<file path="config.mk">
export PLATFORM = asap7
export DESIGN_NAME = alu_issue
export DESIGN_NICKNAME = d
export VERILOG_FILES = /design/src/rtl/alu_issue.sv
export SDC_FILE = /design/constraint.sdc
export NUM_CORES = 2
export LEC_CHECK = 0
export ABC_AREA = 1
export BUFFER_PORTS_ARGS = -buffer_cell BUFx3_ASAP7_75t_R
export CAP_MARGIN = 25
export CORE_MARGIN = 1
export CORE_UTILIZATION = 49
export CORNER = BC
export CTS_CLUSTER_SIZE = 16
export DETAILED_ROUTE_END_ITERATION = 6
export PLACE_DENSITY = 0.73
export SYNTH_ARGS = -nofsm -noshare
export SYNTH_HDL_FRONTEND = slang
export SYNTH_SLANG_ARGS = --single-unit
</file>
<file path="constraint.sdc">
# times in ps, capacitances in fF
create_clock -name clk -period 180 [get_ports clk]
set_input_delay 18 -clock clk [delete_from_list [all_inputs] [get_ports clk]]
set_output_delay 18 -clock clk [all_outputs]
set_load 2 [all_outputs]
</file>
<file path="src/rtl/alu_issue.sv">
// Decode-and-issue stage for RV32I OP / OP-IMM words feeding the ALU.
// Optional macro WB_BYPASS_EN: writeback data bypasses to operands read in the same cycle.
module alu_issue #(
  parameter int XLEN  = 32,
  parameter int CNT_W = 16
) (
  input  logic             clk,
  input  logic             rst,
  input  logic             in_valid,
  output logic             in_ready,
  input  logic [31:0]      in_instr,
  input  logic             wb_en,
  input  logic [4:0]       wb_addr,
  input  logic [XLEN-1:0]  wb_data,
  output logic             out_valid,
  input  logic             out_ready,
  output logic [6:0]       out_optype,
  output logic [2:0]       out_aluop,
  output logic [6:0]       out_funct7,
  output logic [XLEN-1:0]  out_data1,
  output logic [XLEN-1:0]  out_data2,
  output logic [4:0]       out_rd,
  output logic             illegal,
  output logic [CNT_W-1:0] illegal_cnt
);

  localparam logic [6:0] OPC_OP  = 7'b0110011;
  localparam logic [6:0] OPC_IMM = 7'b0010011;
  localparam logic [6:0] F7_Z    = 7'b0000000;
  localparam logic [6:0] F7_ALT  = 7'b0100000;

  logic [XLEN-1:0]  r_rf [32];
  logic             r_valid;
  logic [6:0]       r_optype;
  logic [2:0]       r_aluop;
  logic [6:0]       r_funct7;
  logic [XLEN-1:0]  r_data1;
  logic [XLEN-1:0]  r_data2;
  logic [4:0]       r_rd;
  logic             r_illegal;
  logic [CNT_W-1:0] r_cnt;

  logic [6:0]      w_opc;
  logic [2:0]      w_f3;
  logic [6:0]      w_f7;
  logic [4:0]      w_rs1;
  logic [4:0]      w_rs2;
  logic            w_wb;
  logic [XLEN-1:0] w_rd1;
  logic [XLEN-1:0] w_rd2;
  logic            w_is_op;
  logic            w_is_sh;
  logic            w_is_ar;
  logic            w_legal;
  logic [6:0]      w_f7_out;
  logic [XLEN-1:0] w_data2;
  logic            w_acc;
  logic            w_load;
  logic            w_bad;

  assign w_opc = in_instr[6:0];
  assign w_f3  = in_instr[14:12];
  assign w_f7  = in_instr[31:25];
  assign w_rs1 = in_instr[19:15];
  assign w_rs2 = in_instr[24:20];
  assign w_wb  = wb_en && (wb_addr != 5'd0);

`ifdef WB_BYPASS_EN
  always_comb begin
    w_rd1 = r_rf[w_rs1];
    w_rd2 = r_rf[w_rs2];
    if (w_wb && wb_addr == w_rs1) w_rd1 = wb_data;
    if (w_wb && wb_addr == w_rs2) w_rd2 = wb_data;
    if (w_rs1 == 5'd0) w_rd1 = '0;
    if (w_rs2 == 5'd0) w_rd2 = '0;
  end
`else
  always_comb begin
    w_rd1 = (w_rs1 == 5'd0) ? '0 : r_rf[w_rs1];
    w_rd2 = (w_rs2 == 5'd0) ? '0 : r_rf[w_rs2];
  end
`endif

  assign w_is_op = (w_opc == OPC_OP);
  assign w_is_sh = (w_opc == OPC_IMM) && (w_f3 == 3'b001 || w_f3 == 3'b101);
  assign w_is_ar = (w_opc == OPC_IMM) && !w_is_sh;

  always_comb begin
    w_legal  = 1'b0;
    w_f7_out = F7_Z;
    w_data2  = w_rd2;
    unique case (1'b1)
      w_is_op: begin
        w_f7_out = w_f7;
        w_legal  = (w_f7 == F7_Z) ||
                   (w_f7 == F7_ALT && (w_f3 == 3'b000 || w_f3 == 3'b101));
      end
      w_is_sh: begin
        w_f7_out = w_f7;
        w_data2  = {{(XLEN-5){1'b0}}, in_instr[24:20]};
        w_legal  = (w_f7 == F7_Z) || (w_f7 == F7_ALT && w_f3 == 3'b101);
      end
      w_is_ar: begin
        w_data2 = {{(XLEN-12){in_instr[31]}}, in_instr[31:20]};
        w_legal = 1'b1;
      end
      default: w_legal = 1'b0;
    endcase
  end

  assign in_ready = !r_valid || out_ready;
  assign w_acc    = in_valid && in_ready;
  assign w_load   = w_acc && w_legal;
  assign w_bad    = w_acc && !w_legal;

  always_ff @(posedge clk) begin
    if (rst) begin
      for (int i = 0; i < 32; i++) r_rf[i] <= '0;
    end else if (w_wb) begin
      r_rf[wb_addr] <= wb_data;
    end
  end

  always_ff @(posedge clk) begin
    if (rst) begin
      r_valid   <= 1'b0;
      r_optype  <= '0;
      r_aluop   <= '0;
      r_funct7  <= '0;
      r_data1   <= '0;
      r_data2   <= '0;
      r_rd      <= '0;
      r_illegal <= 1'b0;
      r_cnt     <= '0;
    end else begin
      if (w_load) begin
        r_valid  <= 1'b1;
        r_optype <= w_opc;
        r_aluop  <= w_f3;
        r_funct7 <= w_f7_out;
        r_data1  <= w_rd1;
        r_data2  <= w_data2;
        r_rd     <= in_instr[11:7];
      end else if (out_ready) begin
        r_valid <= 1'b0;
      end
      r_illegal <= w_bad;
      // Saturate rather than wrap so a flood of bad words stays visible.
      if (w_bad && r_cnt != {CNT_W{1'b1}}) r_cnt <= r_cnt + 1'b1;
    end
  end

  assign out_valid   = r_valid;
  assign out_optype  = r_optype;
  assign out_aluop   = r_aluop;
  assign out_funct7  = r_funct7;
  assign out_data1   = r_data1;
  assign out_data2   = r_data2;
  assign out_rd      = r_rd;
  assign illegal     = r_illegal;
  assign illegal_cnt = r_cnt;

endmodule
</file>
# Word-level counts from Yosys, hierarchy flattened
# Memory sizes are Yosys's and may differ from the RTL's.
# Index checks and enable logic that the tools add are counted.
op_classes:
  n_reduce_logical: 25
  n_addsub: 1
  bitwise: 0
  n_mux: 15
  order_cmp: 0
  shifts: 0
  mul: 0
  n_eq_ne: 6
  div_mod_pow: 0
ops:
  columns: ["operator", "count"]
  rows:
  - ["$mux W32", 3]
  - ["$pmux W32 S2", 1]
  - ["$reduce_or A32 Y1", 1]
  - ["$add A16 B1 Y16 const B", 1]
  - ["$ne A16 B16 Y1 const B", 1]
  - ["$eq A7 B6 Y1 const B", 2]
  - ["$logic_not A5 Y1", 2]
  - ["$logic_and A1 B1 Y1", 9]
  - ["$mux W1", 8]
  - ["$eq A7 B5 Y1 const B", 1]
  - ["$logic_not A7 Y1", 1]
  - ["$mux W7", 1]
  - ["$logic_or A1 B1 Y1", 5]
  - ["$mux W5", 1]
  - ["$reduce_bool A5 Y1", 1]
  - ["$eq A3 B1 Y1 const B", 1]
  - ["$eq A3 B3 Y1 const B", 1]
  - ["$logic_not A1 Y1", 3]
  - ["$logic_not A3 Y1", 1]
  - ["$pmux W1 S3", 1]
  - ["$reduce_bool A2 Y1", 1]
  - ["$reduce_or A2 Y1", 1]
word_totals:
  word_cells: 57
  ff_bits: 104
  romBits: 0
  input_bits: 74
  latchBits: 0
  memories: 1
  out_inout_bits: 105
  ram_bits: 1024
memory_table:
  columns: ["name", "words", "word_bits", "rd", "rd_ports_with_merged_regs", "write_ports", "line_no", "source"]
  rows:
  - ["r_rf", 32, 32, 2, 0, 32, "32", "logic [XLEN-1:0] r_rf [32];"]

# Longest topological paths before layout
logic_depth:
  word_depth: 9
  depth_mapped: 12

# Least setup slack after synthesis
# No wires, ideal clock.
synth_timing:
  path_type: "reg2reg"
  start: "reg r_cnt[3] (netlist: illegal_cnt[3])"
  end: "reg r_cnt[15] (netlist: illegal_cnt[15])"
  t_required_ps: 165.8
  stages_incl_launch_ff: 10
  arrival_ps: 190.8
  path_slack_ps: -25.0
  path_cell_list: "DFFHQNx1 -> NOR2x1 -> NAND3x1 -> NOR2x2 -> AND3x1 -> BUFx3 -> NOR3x1 -> BUFx3 -> OAI21x1 -> AOI21x1"
synth_via:
  elab_chain_len: 2
  word_cells_on_any_way: 3
  cone_classes: "add/sub: 1; eq/ne: 1; reduce/logical: 1"
synth_lines:
  columns: ["element", "line_no", "source"]
  rows:
  - ["from (decl)", "41", "logic [CNT_W-1:0] r_cnt;"]
  - ["from (signal assigned)", "149", "if (w_bad && r_cnt != {CNT_W{1'b1}}) r_cnt <= r_cnt + 1'b1;"]
  - ["branches (longest 2 deep; another with $add A16 B1 Y16)", null, null]
# Several ways; the timed one is not identified.
# A chain may end at the register's enable or synchronous reset.

# Worst setup path after layout
layout_timing:
  start: "reg r_valid (netlist: out_valid)"
  end: "reg r_data1[29] (netlist: out_data1[29])"
layout_via:
  elab_chain_len: 4
layout_lines:
  columns: ["element", "line_no", "source"]
  rows:
  - ["from (decl)", "33", "logic r_valid;"]
  - ["from (signal assigned)", "126", "r_valid <= 1'b0;"]
  - ["from (signal assigned)", "137", "r_valid <= 1'b1;"]
  - ["from (signal assigned)", "145", "r_valid <= 1'b0;"]
  - ["$logic_not A1 Y1", "111", "assign in_ready = !r_valid || out_ready;"]
  - ["$logic_or A1 B1 Y1", "111", null]
  - ["$logic_and A1 B1 Y1", "112", "assign w_acc = in_valid && in_ready;"]
  - ["$logic_and A1 B1 Y1", "113", "assign w_load = w_acc && w_legal;"]
  - ["to (signal assigned)", "141", "r_data1 <= w_rd1;"]
  - ["to (decl)", "37", "logic [XLEN-1:0] r_data1;"]
# Every way passes these cells.

==> results.md <==
- Syn_nets: roughly 7500
- Worst Hold Class: input port to register
- Setup Skew: 9.17 ps
- DRC viols: 0
- Grt ovf: 0
- Max Cap Viol: 0
- Power Density: roughly 21000 nW/um2
- Outcome: complete, but fails checks
- Root Buffer: BUFx16f
- Vias: between 80000 and 90000
- Top delay family on crit path: buffers and inverters
- Seq/Total Area, Yosys: about a third
- CP Depth: 8
- Die area: ~2000 um2
- Num rows: roughly 160
- Required time worst endpoint: around 240 ps
- Post-route setup TNS: -780 ps
- Lkg Pwr: 680 nW
- ANT nets after route: 0
- Dpl hpwl: ~23000 um
- Worst Setup End Kind: register
- Initial Util: about half
- Achievable Freq: around 5 GHz
- Dpl ws: -44.8 ps
- Post-synthesis async set-or-reset flop share: 0%
- CTS tree: built
- Worst-Margin Slew: around 140 ps
- Most common cell in the netlist: DFFHQNx1
- NumNets Final: a little over 8000
- Vias in the first global route: between 60000 and 70000
- DRT iter0 DRCs: 2300
- Final WS setup: -20.1 ps
- Hold Violations, Final: 0
- Failing checks: negative setup slack
- Startpoint class of the critical path: register
- Tcrit/Tclk final: 111%
- Yosys top cell area share: a little over a third
- Maximum clock path buffer count: 3
- Multi-input gate area: 494 um2
- Setup Viol. Count Final: 85
- CTS buffer count: between 70 and 80
- CP max FO: 7
- CP max stage delay: approximately 41 ps
- Flops & latches, synth: approximately 1100
- Pins Over Slew Limit: 0
- RR Endpoint: out_data1[29]
- CTS sink count: 1096
- Register area: roughly 320 um2
- Critical path's slowest cell: DFFHQNx1
- WHS: between 9 and 10 ps
- Core ar.: between 1500 and 2000 um2
- Synth warn: 1
- Post-Layout Inst Area: between 1000 and 1500 um2
- Layout cell share with drive strength beyond 1: between 20% and 30%
- Worst-path cell chain: NOR2x1 -> INVx2 -> AND2x4 -> NAND2x2 -> INVx5 -> BUFx12f -> OAI21x1 -> AOI21x1
- Total GRT Usage: between 10% and 20%
- Placed Instance Area: ~980 um2
- WL final: roughly 33000 um
- Synthesized cell area: approximately 920 um2
- Antenna diode count: 0
- Placer Congestion: about 0.65
- M2 Usage GRT: around 40%
- Die height: 45.2 um
- Worst-Skew Late Latency: around 82 ps
- Worst-path clk slew: between 10 and 15 ps
- Busiest grt layer: M2
- Main flop type after synthesis: DFFHQNx1
- WHS Path Cells: 5
- Reg2reg setup slack: -20 ps
- Die X-Extent: approximately 45 um
- Area grow syn2layout: 14.1%
- # IOs: 179
- Post-Syn Instances: about 7500
- HP Start: wb_data[12]
- Largest net degree at the start of global routing: between 60 and 70
- Final min period: 200 ps
- GRT M4 Usage: approximately a tenth
- # H-tree levels: 3
- Largest cells by area after synthesis: DFFHQNx1 (35%), AOI21x1 (11%), AO32x1 (9.8%), AO21x1 (7.6%), OAI21x1 (7.4%)
- Mapped Avg Cell Area: 0.123 um2
- RSZ-0062 raised after global routing: true
- Number of buffers and inverters on the critical path: 3
- Routed len/inst: ~4 um
- PortBufs: 178
- TritonRoute pass-1 iters: 6
- Arr. time, crit path: ~260 ps
- Worst rel slew slack: between 50% and 60%
- Post-synth top area cell: DFFHQNx1
- Reg-to-reg startpoint: out_valid
- Max VDD drop: between 10000 and 15000 uV
- Filler cell count: just under 9000
- Grt M3 use: between 30% and 40%
- First-pass GRT wire length: between 40000 and 50000 um
- Crit path kind: register to register
- Drt via density: 9.56
- Synth cell types: 35
- Most frequent cells after synthesis: DFFHQNx1 (1096), INVx1 (982), AOI21x1 (868)
- R2R depth: 8
- Worst Hold Path EP: r_rf[12][12]
-- cells by family (layout without fill, tap and decap cells) --
logic type                count (synthesis)  in the layout  share of synthesized area (%)
AOI/OAI and AO/OA                      3559           3559                           43.1
buffers and inverters                  1789           2404                           11.5
xor gates and xnor gates                  9              9                          0.158
and+or+nand+nor                        1011           1012                           10.3
DFF                                    1096           1096                           34.9
-- worst max path at each step --
stage                   start               to  slack, ps
4_1_cts             out_valid         in_ready        -19
2_1_floorplan  illegal_cnt[3]  illegal_cnt[15]        -19
6_report            out_valid    out_data1[29]        -20
3_5_place_dp     in_instr[20]    out_data2[24]        -45
3_3_place_gp     in_instr[20]    out_data2[24]        -44
5_1_grt             out_valid     out_data1[9]        -24
-- cell type report --
cell class / instances / share of cell area, %
Clock inverter: 4 / 0.117
Inverter: 990 / 4.25
Timing Repair Buffer: 1329 / 13.4
Sequential cell: 1096 / 30.6
Clock buffer: 81 / 3.29
Tap cell: 398 / 1.11
Multi-Input combinational cell: 4580 / 47.2
-- registers in the layout (all words and copies together), names as in the netlist --
name,cells
illegal,1
out_data2,32
illegal_cnt,16
out_data1,32
out_valid,1
out_rd,5
out_funct7,7
r_rf,992
out_optype,7
out_aluop,3
-- metal layers --
metal | vias to the layer above | wire length (um) | share of wire [%]
M1 | 27287 | - | -
M7 | - | 24 | 0.072
M6 | 10 | 75 | 0.23
M5 | 54 | 1400 | 4.2
M2 | 43430 | 8950 | 27
M3 | 9189 | 15600 | 47
M4 | 1088 | 7140 | 22
-- metrics by stage --
stage          utilization (%)  total power (W)  instances
5_1_grt                   56.4           0.0225       8478
4_1_cts                   56.3           0.0221       8475
3_3_place_gp              52.9           0.0129       8104
3_5_place_dp              52.9           0.0130       8104
2_1_floorplan                -           0.0120       7464
6_report                  56.4           0.0223       8478
-- layout by cell type (no fill, tap or decap), types with 3 or more instances in the layout --
master    count
NAND2x1     647
OAI21x1     582
OR3x1         8
AO21x1      796
BUFx24       74
BUFx3       663
AOI22x1      10
OAI22x1     224
AND3x1       21
NAND3x1      50
XOR2x2        9
DFFHQNx2      8
NOR3x2        3
DFFHQNx1   1088
NOR3x1        4
INVx2        32
BUFx16f       9
AOI221x1     10
INVx3        10
INVx1       942
AO32x1      768
AND3x2        7
BUFx12f      16
AND4x2        3
NAND2x2      39
NOR2x1      211
BUFx6f      406
BUFx2       235
OA21x2      297
NOR2x2        6
AOI21x1     868
-- power by group --
part	total [W]	internal [W]	switching, W
combinational	0.00356	0.00129	0.00226
sequential	0.00934	0.00930	0.0000431
clock	0.00936	0.00581	0.00355
total	0.0223	0.0164	0.00586
-- timing repair --
item                                    4_1_cts  5_1_grt
hold endpoints to repair                   1056        0
pin swaps                                    23       30
setup buffers                                41       11
resized for setup                           130       45
endpoints found under the setup margin      129      123
cloned                                       11        0
hold buffers                                235        0
-- tightest hold or removal path, cell delays in order --
cell	delay (ps)
BUFx2	11
BUFx2	14
BUFx3	15
INVx1	30
OAI22x1	12
No activity file was read; power rests on OpenSTA's default activity.
